### config.mk
export PLATFORM = ihp-sg13g2
export DESIGN_NAME = pcie_serial_byte_rx
export DESIGN_NICKNAME = d
export VERILOG_FILES = /design/src/rtl/pcie_lane_pkg.sv /design/src/rtl/pcie_rx_shift8.sv /design/src/rtl/pcie_serial_byte_rx.sv
export SDC_FILE = /design/constraint.sdc
export NUM_CORES = 1
export LEC_CHECK = 0
export BUFFER_PORTS_ARGS = -buffer_cell sg13g2_buf_2
export CORE_MARGIN = 22
export CORE_UTILIZATION = 55
export DETAILED_ROUTE_END_ITERATION = 8
export GPL_ROUTABILITY_DRIVEN = 0
export GPL_TIMING_DRIVEN = 1
export PLACE_DENSITY = 0.88
export SLEW_MARGIN = 20
export SYNTH_ARGS = -nofsm -noshare
export SYNTH_HDL_FRONTEND = slang
export SYNTH_SLANG_ARGS = --single-unit
### constraint.sdc
create_clock -name CLK -period 2.4 [get_ports CLK]
set_clock_uncertainty 0.1 [all_clocks]
set_input_delay 0.24 -clock CLK [delete_from_list [all_inputs] [get_ports CLK]]
set_output_delay 0.24 -clock CLK [all_outputs]
set_load 0.05 [all_outputs]
### src/rtl/pcie_lane_pkg.sv
// ============================================================================
// pcie_lane_pkg : COM symbol and lane alignment state encoding (shared TX/RX)
// Revision      : 1.0
// ============================================================================
`default_nettype none

package pcie_lane_pkg;

  localparam logic [7:0] COM_BYTE = 8'hBC;

  typedef enum logic [1:0] {
    SEARCH  = 2'd0,
    LOCKING = 2'd1,
    LOCKED  = 2'd2
  } lane_state_t;

endpackage

`default_nettype wire

### src/rtl/pcie_rx_shift8.sv
// ============================================================================
// pcie_rx_shift8 : serial shift window with mod-8 bit counter and boundary flag
// Revision       : 1.0
// ============================================================================
`default_nettype none

module pcie_rx_shift8 (
  input  logic       clk,
  input  logic       rst,
  input  logic       en,
  input  logic       clr,
  input  logic       din,
  output logic [7:0] win,
  output logic       boundary
);

  // Only the seven most recent bits need storing; the eighth is the live input.
  logic [6:0] shift;
  logic [2:0] bit_cnt;

  always_ff @(posedge clk) begin
    if (rst) begin
      shift   <= 7'd0;
      bit_cnt <= 3'd0;
    end else if (en) begin
      shift   <= win[6:0];
      bit_cnt <= clr ? 3'd0 : bit_cnt + 3'd1;
    end
  end

  assign win      = {shift, din};
  assign boundary = en && (bit_cnt == 3'd7);

endmodule

`default_nettype wire

### src/rtl/pcie_serial_byte_rx.sv
// ============================================================================
// pcie_serial_byte_rx : MSB-first serial-to-byte receiver with COM alignment.
// Build option PCIE_RX_COM_STRIP_EN: suppress delivery of COM bytes once locked.
// Revision            : 1.0
// ============================================================================
`default_nettype none

module pcie_serial_byte_rx #(
  parameter logic [7:0] COM_BYTE    = pcie_lane_pkg::COM_BYTE,
  parameter int         LOCK_COMS   = 2,
  parameter int         COM_TIMEOUT = 64
) (
  input  logic       CLK,
  input  logic       RESET,
  input  logic       data_in,
  input  logic       bit_valid,
  output logic [7:0] DATA_OUT,
  output logic       VALID_OUT,
  output logic       ACTIVE,
  output logic       COM_DET
);

  import pcie_lane_pkg::*;

  localparam int CW = $clog2(LOCK_COMS + 1);
  localparam int GW = $clog2(COM_TIMEOUT + 1);
  localparam logic [CW-1:0] LOCK_LAST = CW'(LOCK_COMS - 1);
  localparam logic [GW-1:0] GAP_LAST  = GW'(COM_TIMEOUT - 1);
`ifdef PCIE_RX_COM_STRIP_EN
  localparam bit DELIVER_COM = 1'b0;
`else
  localparam bit DELIVER_COM = 1'b1;
`endif

  lane_state_t   state;
  logic [CW-1:0] com_cnt;
  logic [GW-1:0] gap_cnt;
  logic [7:0]    win;
  logic          boundary;
  logic          is_com;
  logic          search_hit;

  assign is_com     = (win == COM_BYTE);
  // Any-alignment match in SEARCH re-phases the byte counter to this bit.
  assign search_hit = bit_valid && (state == SEARCH) && is_com;

  pcie_rx_shift8 u_shift (
    .clk      (CLK),
    .rst      (RESET),
    .en       (bit_valid),
    .clr      (search_hit),
    .din      (data_in),
    .win      (win),
    .boundary (boundary)
  );

  always_ff @(posedge CLK) begin
    if (RESET) begin
      state     <= SEARCH;
      com_cnt   <= '0;
      gap_cnt   <= '0;
      DATA_OUT  <= 8'd0;
      VALID_OUT <= 1'b0;
      ACTIVE    <= 1'b0;
      COM_DET   <= 1'b0;
    end else begin
      VALID_OUT <= 1'b0;
      COM_DET   <= 1'b0;
      if (bit_valid) begin
        case (state)
          SEARCH: begin
            if (is_com) begin
              com_cnt <= CW'(1);
              COM_DET <= 1'b1;
              if (LOCK_COMS == 1) begin
                state   <= LOCKED;
                ACTIVE  <= 1'b1;
                gap_cnt <= '0;
                if (DELIVER_COM) begin
                  DATA_OUT  <= win;
                  VALID_OUT <= 1'b1;
                end
              end else begin
                state <= LOCKING;
              end
            end
          end
          LOCKING: begin
            if (boundary) begin
              if (is_com) begin
                COM_DET <= 1'b1;
                com_cnt <= com_cnt + 1'b1;
                // The COM completing the lock is the first byte delivered.
                if (com_cnt == LOCK_LAST) begin
                  state   <= LOCKED;
                  ACTIVE  <= 1'b1;
                  gap_cnt <= '0;
                  if (DELIVER_COM) begin
                    DATA_OUT  <= win;
                    VALID_OUT <= 1'b1;
                  end
                end
              end else begin
                com_cnt <= '0;
                state   <= SEARCH;
              end
            end
          end
          LOCKED: begin
            if (boundary) begin
              if (is_com) begin
                COM_DET <= 1'b1;
                gap_cnt <= '0;
                if (DELIVER_COM) begin
                  DATA_OUT  <= win;
                  VALID_OUT <= 1'b1;
                end
              end else begin
                DATA_OUT  <= win;
                VALID_OUT <= 1'b1;
                if (gap_cnt == GAP_LAST) begin
                  state   <= SEARCH;
                  ACTIVE  <= 1'b0;
                  com_cnt <= '0;
                  gap_cnt <= '0;
                end else begin
                  gap_cnt <= gap_cnt + 1'b1;
                end
              end
            end
          end
          default: begin
            state   <= SEARCH;
            com_cnt <= '0;
            ACTIVE  <= 1'b0;
          end
        endcase
      end
    end
  end

endmodule

`default_nettype wire

Word-level counts from Yosys, hierarchy flattened --
Cells that the tools add are included.
Word-level totals: bits in registers 32, latch bits 0, bits in writable memories 0, memory bits (read-only) 0, bits of input ports 4, logic and storage cells 78, memories kept 0
Operators by class: add/subtract/negate cells 3, multipliers 0, divide/modulo/power cells 0, magnitude comparators 0, eq/ne operators 14, shift operators 0, multiplexer cells 39, bitwise gates (word level) 2, reductions and logical operators 11
Operators by type and width (count):
- 7-bit two-way mux | 6
- 8-bit two-way mux | 4
- 2-bit two-way mux | 9
- 8-bit case mux with 2 select lines | 1
- 2-bit inequality test (second input constant) | 7
- 7-bit case mux with 2 select lines | 1
- 1-bit two-way mux | 12
- 2-bit case mux with 3 select lines | 2
- 6-bit AND reduction | 2
- 8-bit equality test (second input constant) | 1
- 8-bit AND reduction | 1
- 7-bit by 1-bit adder with 7-bit output (second input constant) | 1
- 7-bit by 6-bit equality test with 1-bit output (second input constant) | 1
- 7-bit AND reduction | 1
- 2-bit by 1-bit equality test with 1-bit output (second input constant) | 2
- 1-bit case mux with 2 select lines | 2
- 2-bit OR reduction | 2
- 3-bit by 1-bit adder with 3-bit output (second input constant) | 1
- 3-bit equality test (second input constant) | 1
- 1-bit logical AND | 3
- 3-bit two-way mux | 1
- 3-bit inequality test (second input constant) | 1
- 1-bit case mux with 3 select lines | 1
- 2-bit by 1-bit adder with 2-bit output (second input constant) | 1
- 4 further kinds | 5

Logic depth before layout (Yosys ltp) --
Gate-level depths: netlist of the first run.
word-level depth 5, depth in mapped cells 9

Cells and area by module --
Synthesis of the first run repeated with hierarchy kept, for this count alone.
Second synthesis, totals: cells, all modules 195, area, all modules 3073.5 um2
By module, submodules not included:
- pcie_serial_byte_rx | instances 1, cells each 144, area each 2240.7 um2, seq. area each 1077.8 um2
- pcie_rx_shift8 | instances 1, cells each 51, area each 832.8 um2, seq. area each 489.9 um2

Worst setup path before layout of the first run --
OpenSTA, ideal clock, no wires.
path type register to register, start point register u_shift.shift[4], end point register DATA_OUT[5], setup time 0.124 ns, arrival time 1.182 ns, required time 2.176 ns, setup slack 0.994 ns, cell stages (with the launch flop) 10, path buffers 3, cell sequence dfrbpq_1 -> nand4_1 -> or3_1 -> buf_4 -> nor3_2 -> o21ai_1 -> buf_4 -> buf_16 -> mux2_1 -> nor2b_1
Between the ends: cells in the longest elaborated chain, start to end 4, elaborated cells on any way between the ends 8, classes of those cells eq/ne (2); mux (5); reduce/logical (1)
Ends and longest elaborated chain:
- start: declaration | RTL line pcie_rx_shift8.sv:18 | logic [6:0] shift;
- start signal: assignment | RTL line pcie_rx_shift8.sv:26 | shift <= win[6:0];
- parallel branches: the longest is 4 deep, another holds 8-bit equality test
- end signal: assignment | RTL line pcie_serial_byte_rx.sv:80 | DATA_OUT <= win;
- end signal: assignment | RTL line pcie_serial_byte_rx.sv:99 | DATA_OUT <= win;
- end signal: assignment | RTL line pcie_serial_byte_rx.sv:115 | DATA_OUT <= win;
- end: declaration | RTL line pcie_serial_byte_rx.sv:17 | output logic [7:0] DATA_OUT,
Several ways; the timed one is not identified. The select of a mux whose other input is x is not followed. A chain may end at the register's enable or synchronous reset.

Final worst setup path of the first run --
start point register u_shift.shift[2], end point register DATA_OUT[2]
Between the ends: cells in the longest elaborated chain, start to end 3
Ends and longest elaborated chain:
- 8-bit equality test | RTL line pcie_serial_byte_rx.sv:43 | assign is_com = (win == COM_BYTE);
- 2-bit inequality test (no source line)
- 6-bit AND reduction (no source line)
Every way passes these cells.

==> summary.md, run 1 <==
| Metric | Value |
|---|---|
| Peak fanout along the critical path | 8 |
| Layout cell share with drive strength beyond 1 | 13.3% |
| Final setup TNS | 0 ns |
| Setup bufs post-CTS | 0 |
| Worst Hold Class | in -> reg |
| Post-DR vias/cell | 5.64 |
| Clk sinks | 32 |
| # IOs | 15 |
| PostCTS Resize Cnt | 0 |
| Clk root buf | buf_4 |
| H-tree Lvls | 3 |
| Synth area leaders | dfrbpq_1 (52%), a21oi_1 (7.2%), nand2_1 (4.3%) |
| Synth Register Bits | 32 |
| Max-fanout violation count | 0 |
| Post-synth top cells | dfrbpq_1 (32), a21oi_1 (24), nand2_1 (18) |
| Die Height | 118 um |
| Arr. time, crit path | 1.75 ns |
| Global-route wire length before repair | 7960 um |
| Final setup fails | 0 |
| CP Capture Type | register |
| Fin. max-slew vios | 0 |
| Placed instance area | 3310 sq um |
| Synth Cell Area | 3040 sq um |
| PortBufs | 14 |
| Slew @ Worst Pin | 0.520 ns |
| Outcome | complete, no violations |
| Post-DP HPWL | 3660 um |
| Ys flop type | dfrbpq_1 |
| Largest net degree at the start of global routing | 9 |
| Max Freq | 0.570 GHz |
| DRT iter0 DRCs | 70 |
| CTS buffer count | 9 |
| Initial antenna violation count | 0 |
| Slew HR | 79.3% |
| CP Data Required Time | 2.39 ns |
| Min Tclk post-route | 1.75 ns |
| Final wirelength | 4820 um |
| Kind of critical path | reg -> reg |
| Total die area | 14000 sq um |
| Hold-fix buffer count after cts | 0 |
| Final Hold Fails | 0 |
| Synth cell types | 30 |
| Yosys top cell area share | 51.6% |
| Synth area leader | dfrbpq_1 |
| Number of global-route vias before repair | 1323 |
| # diodes | 0 |
| VDD IR max | 3200 uV |
| Post-Layout Inst Area | 3440 sq um |
| Clock tree buffer depth | 2 |
| Well Taps | 0 |
| Fill cells | 277 |
| Seq/Total Area, Yosys | 51.6% |
| Max cap viols | 0 |
| Critical path startpoint category | register |
| CTS tree | done |
| Static Leak | 0.129 uW |
| Row cnt | 19 |
| DIE WIDTH | 118 um |
| Hold WS | 0.0751 ns |
| Drt pass-1 iters | 4 |
| YS warnings | 1 |
| Per-cell routed wire length | 20.7 um |
| Count leader, synth | dfrbpq_1 |
| Cells after synthesis | 179 |
| Vias | 1313 |
| Cells after DPL | 224 |
| GRT Residual Overflow | 0 |
| Power density cells | 294 nW/um^2 |
| RSZ-0062 raised after global routing | false |
| Clock-pin slew on the worst setup and hold paths | 0.04 ns |
| Remaining DRCs | 0 |
| Layout area overhead | 13.1% |
| ANT nets after route | 0 |
| Later-pin clock latency in the skew report | 0.22 ns |
| Cell Count, Final, Fillers Out | 233 |
| Initial core utilization | 57.2% |
| Nets | 239 |
| Syn Area/Cell | 17.0 sq um |
| Period utilisation layout | 73.1% |
| Core area | 5310 sq um |
| Total track usage | 5.32% |
-- routing by layer --
| layer | routed length, um | global-route usage [%] |
|---|---|---|
| Metal5 | 0 | 0 |
| Metal4 | 142 | 0.240 |
| Metal3 | 2040 | 7.64 |
| Metal2 | 2640 | 14.3 |
-- worst max-delay path, cell delays in order (launching register included) --
cell	delay (ns)
dfrbpq_1	0.23
nand4_1	0.22
or3_1	0.28
nor3_2	0.12
o21ai_1	0.21
buf_1	0.20
mux2_2	0.18
nor2b_1	0.09
-- flip-flops by register name, indices dropped and copies added, names as in the netlist --
signal,cells
ACTIVE,1
COM_DET,1
DATA_OUT,8
VALID_OUT,1
com_cnt,2
gap_cnt,7
state,2
u_shift.bit_cnt,3
u_shift.shift,7
-- final cells by class --
cell class | instances | area [sq um] | area share [%]
Timing Repair Buffer | 23 | 192 | 5.60
Sequential cell | 32 | 1570 | 45.6
Tie cell | 32 | 232 | 6.76
Multi-Input combinational cell | 128 | 1260 | 36.8
Clock buffer | 9 | 131 | 3.80
Inverter | 9 | 49.0 | 1.43
-- per-stage QoR --
step                      total power [uW]  setup WS, ns  util [%]
after floorplan                        754         0.994         -
after CTS                             1020         0.654      64.7
after global placement                 760         0.698      62.3
after detailed placement               761         0.639      62.3
after global routing                  1040         0.512      64.7
final                                 1010         0.646      64.7
-- cell families after synthesis --
group	after synthesis	share of synthesized area [%]
simple gates	80	23.5
compound gates	38	11.8
flops	32	51.6
buf+inv	18	6.51
mux	10	6.33
other cells	1	0.239
-- final timing paths --
path / start / to / slack, ns / cells after the start
hold reg to reg: gap_cnt[6]$_SDFFE_PP0P_ / gap_cnt[6]$_SDFFE_PP0P_ / 0.19 / 2
setup reg to reg: u_shift.shift[2]$_SDFFE_PP0P_ / DATA_OUT[2]$_SDFFE_PP0P_ / 0.65 / 7
setup / recovery: u_shift.shift[2]$_SDFFE_PP0P_ / DATA_OUT[2]$_SDFFE_PP0P_ / 0.65 / 7
hold / removal: RESET / ACTIVE$_SDFFE_PP0P_ / 0.08 / 2
-- cell usage in the layout, fill, tap and decap left out, drive strengths merged --
cell,synthesis,layout
nor4,5,5
inv,9,9
nor3,7,7
a21oi,24,24
nand2,18,18
and2,2,2
nand3b,1,1
nor2b,13,13
nand2b,6,6
nor2,14,14
mux2,10,10
nand3,3,3
dfrbpq,32,32
and4,1,1
or2,5,5
tiehi,1,32
nand4,4,4
o21ai,10,10
or3,1,1
a221oi,1,1
a22oi,2,2
a21o,1,1
buf,8,32
-- where the power goes --
part | switching, uW | total (uW) | internal (uW)
logic | 18.7 | 25.6 | 6.88
clock network | 118 | 255 | 137
registers | 2.75 | 728 | 725
total | 140 | 1010 | 869
(Power assumes the default switching activity.)
==> run 2: changes to the inputs <==
==> constraint.sdc (replaced) <==
create_clock -name CLK -period 1.7 [get_ports CLK]
set_clock_uncertainty 0.1 [all_clocks]
set_input_delay 0.17 -clock CLK [delete_from_list [all_inputs] [get_ports CLK]]
set_output_delay 0.17 -clock CLK [all_outputs]
set_load 0.05 [all_outputs]
==> run 2 against run 1 <==
  * Maximum frequency is 16% higher
  * Utilization is 0.27 points higher
  * Worst setup slack worse by 0.46 ns
  * Largest power group unchanged
  * Die area stayed put
  * Largest cell class unchanged
  * Critical endpoint is now DATA_OUT[6]$_SDFFE_PP0P_
  * Via count is 1.5% lower
  * Flip-flop and latch count stayed put
  * Sequential power is 41% higher
  * Critical path depth stayed put
  * Routed wire length is 4.0% lower
==> summary.md, run 2 (synthesized netlist as in run 1, its figures left out) <==
| Metric | Value |
|---|---|
| Outcome | complete, no violations (unchanged) |
| Arr. time, crit path | 1.50 ns (was 1.75 ns) |
| CTS tree | done (unchanged) |
| Power density cells | 412 nW/um^2 (was 294 nW/um^2) |
| Later-pin clock latency in the skew report | 0.22 ns (about the same) |
| Slew HR | 89.7% (was 79.3%) |
| Clk sinks | 32 (unchanged) |
| Critical path startpoint category | register (unchanged) |
| R2R setup slack | 0.19 ns (was 0.65 ns) |
| PortBufs | 14 (unchanged) |
| Max cap viols | 0 (unchanged) |
| Worst flop-to-flop path endpoint | DATA_OUT[6]$_SDFFE_PP0P_ (was DATA_OUT[2]$_SDFFE_PP0P_) |
| Post-DP HPWL | 3550 um (was 3660 um) |
| Worst setup path endpoint | DATA_OUT[6]$_SDFFE_PP0P_ (was DATA_OUT[2]$_SDFFE_PP0P_) |
| VDD IR max | 3600 uV (was 3200 uV) |
| ANT nets after route | 0 (unchanged) |
| RR Startpoint | u_shift.shift[4]$_SDFFE_PP0P_ (was u_shift.shift[2]$_SDFFE_PP0P_) |
| Initial antenna violation count | 0 (unchanged) |
| Total die area | 14000 sq um (unchanged) |
| Static Leak | 0.130 uW (was 0.129 uW) |
| RSZ-0062 raised after global routing | false (unchanged) |
| Max-fanout violation count | 0 (unchanged) |
| # IOs | 15 (unchanged) |
| Setup bufs post-CTS | 0 (unchanged) |
| Commonest cells after routing, fill and taps aside | dfrbpq_1 (32), tiehi (32), a21oi_1 (24) (unchanged) |
| Number of global-route vias before repair | 1321 (was 1323) |
| Post-Place Setup Slack | 0.176 ns (was 0.639 ns) |
| Core area | 5310 sq um (unchanged) |
| Remaining DRCs | 0 (unchanged) |
| Largest net degree at the start of global routing | 9 (unchanged) |
| Fill cells | 268 (was 277) |
| Period utilisation layout | 89.0% (was 73.1%) |
| H-tree Lvls | 3 (unchanged) |
| Layout cell share with drive strength beyond 1 | 13.2% (was 13.3%) |
| Layout area overhead | 13.6% (was 13.1%) |
| Global-route wire length before repair | 7790 um (was 7960 um) |
| Max Freq | 0.661 GHz (was 0.570 GHz) |
| Min Tclk post-route | 1.51 ns (was 1.75 ns) |
| Slew @ Worst Pin | 0.259 ns (was 0.520 ns) |
| Biggest regs | DATA_OUT (8), gap_cnt (7), u_shift.shift (7) (unchanged) |
| Final setup fails | 0 (unchanged) |
| Utilization after layout | 65.0% (was 64.7%) |
| CP Data Required Time | 1.69 ns (was 2.39 ns) |
| Worst Hold Class | in -> reg (unchanged) |
| Well Taps | 0 (unchanged) |
| Final Hold Fails | 0 (unchanged) |
| Final wirelength | 4630 um (was 4820 um) |
| Fin. max-slew vios | 0 (unchanged) |
| Critical Path Start | u_shift.shift[4]$_SDFFE_PP0P_ (was u_shift.shift[2]$_SDFFE_PP0P_) |
| CP Capture Type | register (unchanged) |
| Row cnt | 19 (unchanged) |
| Peak fanout along the critical path | 8 (unchanged) |
| PostCTS Resize Cnt | 0 (unchanged) |
| CTS buffer count | 9 (unchanged) |
| DIE WIDTH | 118 um (unchanged) |
| Die Height | 118 um (unchanged) |
| GRT Residual Overflow | 0 (unchanged) |
| Final worst slack | 0.187 ns (was 0.646 ns) |
| DRT iter0 DRCs | 69 (was 70) |
| Nets | 241 (was 239) |
| Max reg flops | 8 (unchanged) |
| Vias | 1293 (was 1313) |
| Kind of critical path | reg -> reg (unchanged) |
| Clk root buf | buf_4 (unchanged) |
| Hold-fix buffer count after cts | 0 (unchanged) |
| Total track usage | 5.10% (was 5.32%) |
| Final setup TNS | 0 ns (unchanged) |
| Reg2Reg Depth | 7 (unchanged) |
| Total power | 1420 uW (was 1010 uW) |
| Drt pass-1 iters | 4 (unchanged) |
| Post-DR vias/cell | 5.50 (was 5.64) |
| Clock-pin slew on the worst setup and hold paths | 0.04 ns (about the same) |
| Per-cell routed wire length | 19.7 um (was 20.7 um) |
| Clock tree buffer depth | 2 (unchanged) |
| # diodes | 0 (unchanged) |
| Register with the most flip-flops | DATA_OUT (unchanged) |
| Initial core utilization | 57.2% (unchanged) |
==> run 2: cell types whose count changed in the layout (fill, tap and decap cells not counted) <==
| cell | change |
|---|---|
| buf_1 | +2 |
==> run 2: how the worst min path moves through the flow <==
| stage | from | to | slack (ns) | cells after the start |
|---|---|---|---|---|
| global placement | gap_cnt[6]$_SDFFE_PP0P_ | gap_cnt[6]$_SDFFE_PP0P_ | 0.17 | 2 |
| detailed placement | gap_cnt[6]$_SDFFE_PP0P_ | gap_cnt[6]$_SDFFE_PP0P_ | 0.17 | 2 |
| CTS | data_in | u_shift.shift[0]$_SDFFE_PP0P_ | 0.04 | 3 |
| finish | data_in | u_shift.shift[0]$_SDFFE_PP0P_ | 0.04 | 3 |
| global route | data_in | u_shift.shift[0]$_SDFFE_PP0P_ | 0.04 | 3 |
| floorplan | gap_cnt[6]$_SDFFE_PP0P_ | gap_cnt[6]$_SDFFE_PP0P_ | 0.15 | 2 |
==> run 2: power breakdown <==
group / internal [uW] / switching [uW]
clock: 193 / 166
sequential: 1020 / 3.70
combinational: 9.72 / 26.4
total: 1230 / 196
==> run 2: stage by stage <==
stage	area [sq um]	hold slack (ns)	cells
after floorplan	3260	0.154	210
after global placement	3320	0.169	226
after detailed placement	3320	0.173	226
after CTS	3450	0.0380	235
after global routing	3450	0.0351	235
final	3450	0.0436	235
==> run 2: area by class of cell <==
class	instances	area (sq um)	share of cell area (%)
clock buffers	9	131	3.79
tie cells	32	232	6.73
flip-flops and latches	32	1570	45.4
inverters	9	49.0	1.42
repair buffers	25	207	5.99
multi-input cells	128	1260	36.6
==> run 2: worst max-delay path, stage by stage (launching register included) <==
cell and delay, ns:
dfrbpq_1 0.21, nand4_1 0.20, or3_1 0.21, nor3_2 0.10, o21ai_1 0.08, buf_1 0.20
mux2_1 0.18, nor2b_1 0.10
==> run 2: layer usage <==
| layer | up-vias | routed length (um) | global-route usage [%] |
|---|---|---|---|
| Metal1 | 720 | - | - |
| Metal2 | 558 | 2630 | 13.9 |
| Metal3 | 15 | 1950 | 7.31 |
| Metal4 | 0 | 45 | 0 |
| Metal5 | - | 0 | 0 |
==> run 3: changes to the inputs <==
==> constraint.sdc (replaced) <==
create_clock -name CLK -period 1.7 [get_ports CLK]
set_clock_uncertainty 0.1 [all_clocks]
set_input_delay 0.085 -clock CLK [delete_from_list [all_inputs] [get_ports CLK]]
set_output_delay 0.085 -clock CLK [all_outputs]
set_load 0.05 [all_outputs]
==> run 3 against run 2 <==
  * Die area is the same
  * Combinational power is 6.9% higher
  * Worst hold slack worse by 0.024 ns
  * Flip-flop and latch count did not move
  * Register-to-register slack is essentially flat
  * Final cell count rose by 0.85%
  * Sequential power about the same
  * Via count increased by 1.2%
  * Clock-buffer cell count unchanged
  * Global-route usage hardly changed
  * Routed wire length rose by 0.37%
==> summary.md, run 3 (synthesized netlist as in run 1, its figures left out) <==
| Metric | Value |
|---|---|
| Cell Count, Final, Fillers Out | 237 (was 235) |
| Row cnt | 19 (unchanged) |
| Net Sw Power | 197 uW (was 196 uW) |
| Global-route wire length before repair | 7780 um (was 7790 um) |
| Drt pass-1 iters | 4 (unchanged) |
| CTS buffer count | 9 (unchanged) |
| Slew HR | 89.7% (about the same) |
| Internal power | 1230 uW (about the same) |
| Final setup TNS | 0 ns (unchanged) |
| Core area | 5310 sq um (unchanged) |
| Fill cells | 264 (was 268) |
| Final worst slack | 0.188 ns (was 0.187 ns) |
| Well Taps | 0 (unchanged) |
| PostCTS Resize Cnt | 0 (unchanged) |
| Peak fanout along the critical path | 8 (unchanged) |
| GRT Residual Overflow | 0 (unchanged) |
| Cells after DPL | 226 (unchanged) |
| Total die area | 14000 sq um (unchanged) |
| Layout cell share with drive strength beyond 1 | 13.1% (was 13.2%) |
| Initial core utilization | 57.2% (unchanged) |
| PortBufs | 14 (unchanged) |
| CP Data Required Time | 1.69 ns (about the same) |
| # IOs | 15 (unchanged) |
| H-tree Lvls | 3 (unchanged) |
| Max-fanout violation count | 0 (unchanged) |
| Post-DP HPWL | 3550 um (unchanged) |
| VDD IR max | 3610 uV (was 3600 uV) |
| Biggest regs | DATA_OUT (8), gap_cnt (7), u_shift.shift (7) (unchanged) |
| Nets | 243 (was 241) |
| Kind of critical path | reg -> reg (unchanged) |
| Slowest cell on crit path | dfrbpq_1 (unchanged) |
| # diodes | 0 (unchanged) |
| Die Height | 118 um (unchanged) |
| Later-pin clock latency in the skew report | 0.22 ns (about the same) |
| Final Hold Fails | 0 (unchanged) |
| Outcome | complete, no violations (unchanged) |
| Clock-pin slew on the worst setup and hold paths | 0.04 ns (about the same) |
| Min Tclk post-route | 1.51 ns (about the same) |
| Top routing layer used | Metal4 (unchanged) |
| Comb power frac | 2.7% (was 2.5%) |
| Routed length on Metal2 | 2640 um (was 2630 um) |
| CTS tree | done (unchanged) |
| Worst-path cell chain | nand4_1 > or3_1 > nor3_2 > o21ai_1 > buf_1 > mux2_1 > nor2b_1 (unchanged) |
| Worst Hold Class | in -> reg (unchanged) |
| Post-Place Setup Slack | 0.176 ns (unchanged) |
| Clk sinks | 32 (unchanged) |
| Per-cell routed wire length | 19.6 um (was 19.7 um) |
| Fin. max-slew vios | 0 (unchanged) |
| DRT iter0 DRCs | 82 (was 69) |
| Utilization after layout | 65.6% (was 65.0%) |
| Bufs and invs on worst path | 1 (unchanged) |
| Total track usage | 5.09% (was 5.10%) |
| Metal3 WL | 1950 um (unchanged) |
| CP Capture Type | register (unchanged) |
| Final wirelength | 4640 um (was 4630 um) |
| Vias | 1308 (was 1293) |
| Slew @ Worst Pin | 0.259 ns (about the same) |
| Clock tree buffer depth | 2 (unchanged) |
| CP delay by family, top | simple AND/OR/NAND/NOR gates (unchanged) |
| Max Freq | 0.661 GHz (about the same) |
| Commonest cells after routing, fill and taps aside | dfrbpq_1 (32), tiehi (32), a21oi_1 (24) (unchanged) |
| Post-DR vias/cell | 5.52 (was 5.50) |
| Metal4 WL | 62 um (was 45 um) |
| Largest net degree at the start of global routing | 9 (unchanged) |
| Sequential share of power | 72.1% (was 72.2%) |
| Final setup fails | 0 (unchanged) |
| Layout area overhead | 14.7% (was 13.6%) |
| Power density cells | 409 nW/um^2 (was 412 nW/um^2) |
| ANT nets after route | 0 (unchanged) |
| Max reg flops | 8 (unchanged) |
| Period utilisation layout | 89.0% (about the same) |
| Remaining DRCs | 0 (unchanged) |
| Initial antenna violation count | 0 (unchanged) |
| RSZ-0062 raised after global routing | false (unchanged) |
| Net Sw Frac | 13.8% (about the same) |
| Arr. time, crit path | 1.50 ns (about the same) |
| Static Leak | 0.129 uW (was 0.130 uW) |
| Number of global-route vias before repair | 1322 (was 1321) |
| Register with the most flip-flops | DATA_OUT (unchanged) |
| Worst path max stage delay | 0.21 ns (about the same) |
| Clock power frac | 25.2% (about the same) |
| DIE WIDTH | 118 um (unchanged) |
| Max cap viols | 0 (unchanged) |
| Clk root buf | buf_4 (unchanged) |
| Critical path startpoint category | register (unchanged) |
-- run 3: worst paths after layout --
check | startpoint | end | slack, ns | cells past startpoint
min reg2reg | gap_cnt[6]$_SDFFE_PP0P_ | gap_cnt[6]$_SDFFE_PP0P_ | 0.19 | 2
min | bit_valid | VALID_OUT$_SDFF_PP0_ | 0.02 | 3
max | u_shift.shift[4]$_SDFFE_PP0P_ | DATA_OUT[6]$_SDFFE_PP0P_ | 0.19 | 7
max reg2reg | u_shift.shift[4]$_SDFFE_PP0P_ | DATA_OUT[6]$_SDFFE_PP0P_ | 0.19 | 7
-- run 3: what timing repair did --
| action | CTS | global route |
|---|---|---|
| setup buffers | 0 | 0 |
| endpoints found under the hold margin | 1 | 1 |
| setup endpoints to repair | 0 | 0 |
| hold buffers | 1 | 1 |
-- run 3: worst reg2reg max path: stages, from the launching register on --
cell and delay [ns]:
dfrbpq_1 0.21, nand4_1 0.20, or3_1 0.21, nor3_2 0.10, o21ai_1 0.08, buf_1 0.20, mux2_1 0.18, nor2b_1 0.10
-- run 3: layout make-up --
type,instances,area (sq um),area share [%]
tie,32,232,6.67
sequential,32,1570,45.0
timing repair buffer,27,240,6.88
multi-input combinational,128,1260,36.3
clock buffer,9,131,3.75
inverter,9,49.0,1.41
-- run 3: power groups by stage --
stage                     Clock, uW  Sequential (uW)  Combinational [uW]
after detailed placement          0             1040                34.5
after global routing            397             1030                44.7
after CTS                       368             1030                36.0
after global placement            0             1040                34.2
final                           360             1030                38.6
after floorplan                   0             1040                26.0
-- run 3: per-layer routing --
layer | vias to the layer above | GRT usage, %
Metal1 | 722 | -
Metal2 | 565 | 13.9
Metal3 | 21 | 7.31
Metal4 | 0 | 0
Metal5 | - | 0
-- run 3: per-stage QoR --
| stage | hold WS, ns | total power, uW | cell area [sq um] |
|---|---|---|---|
| after floorplan | 0.0947 | 1060 | 3260 |
| after global placement | 0.169 | 1070 | 3320 |
| after detailed placement | 0.173 | 1070 | 3320 |
| after CTS | 0.00403 | 1430 | 3470 |
| after global routing | 0.0162 | 1470 | 3480 |
| final | 0.0194 | 1430 | 3480 |
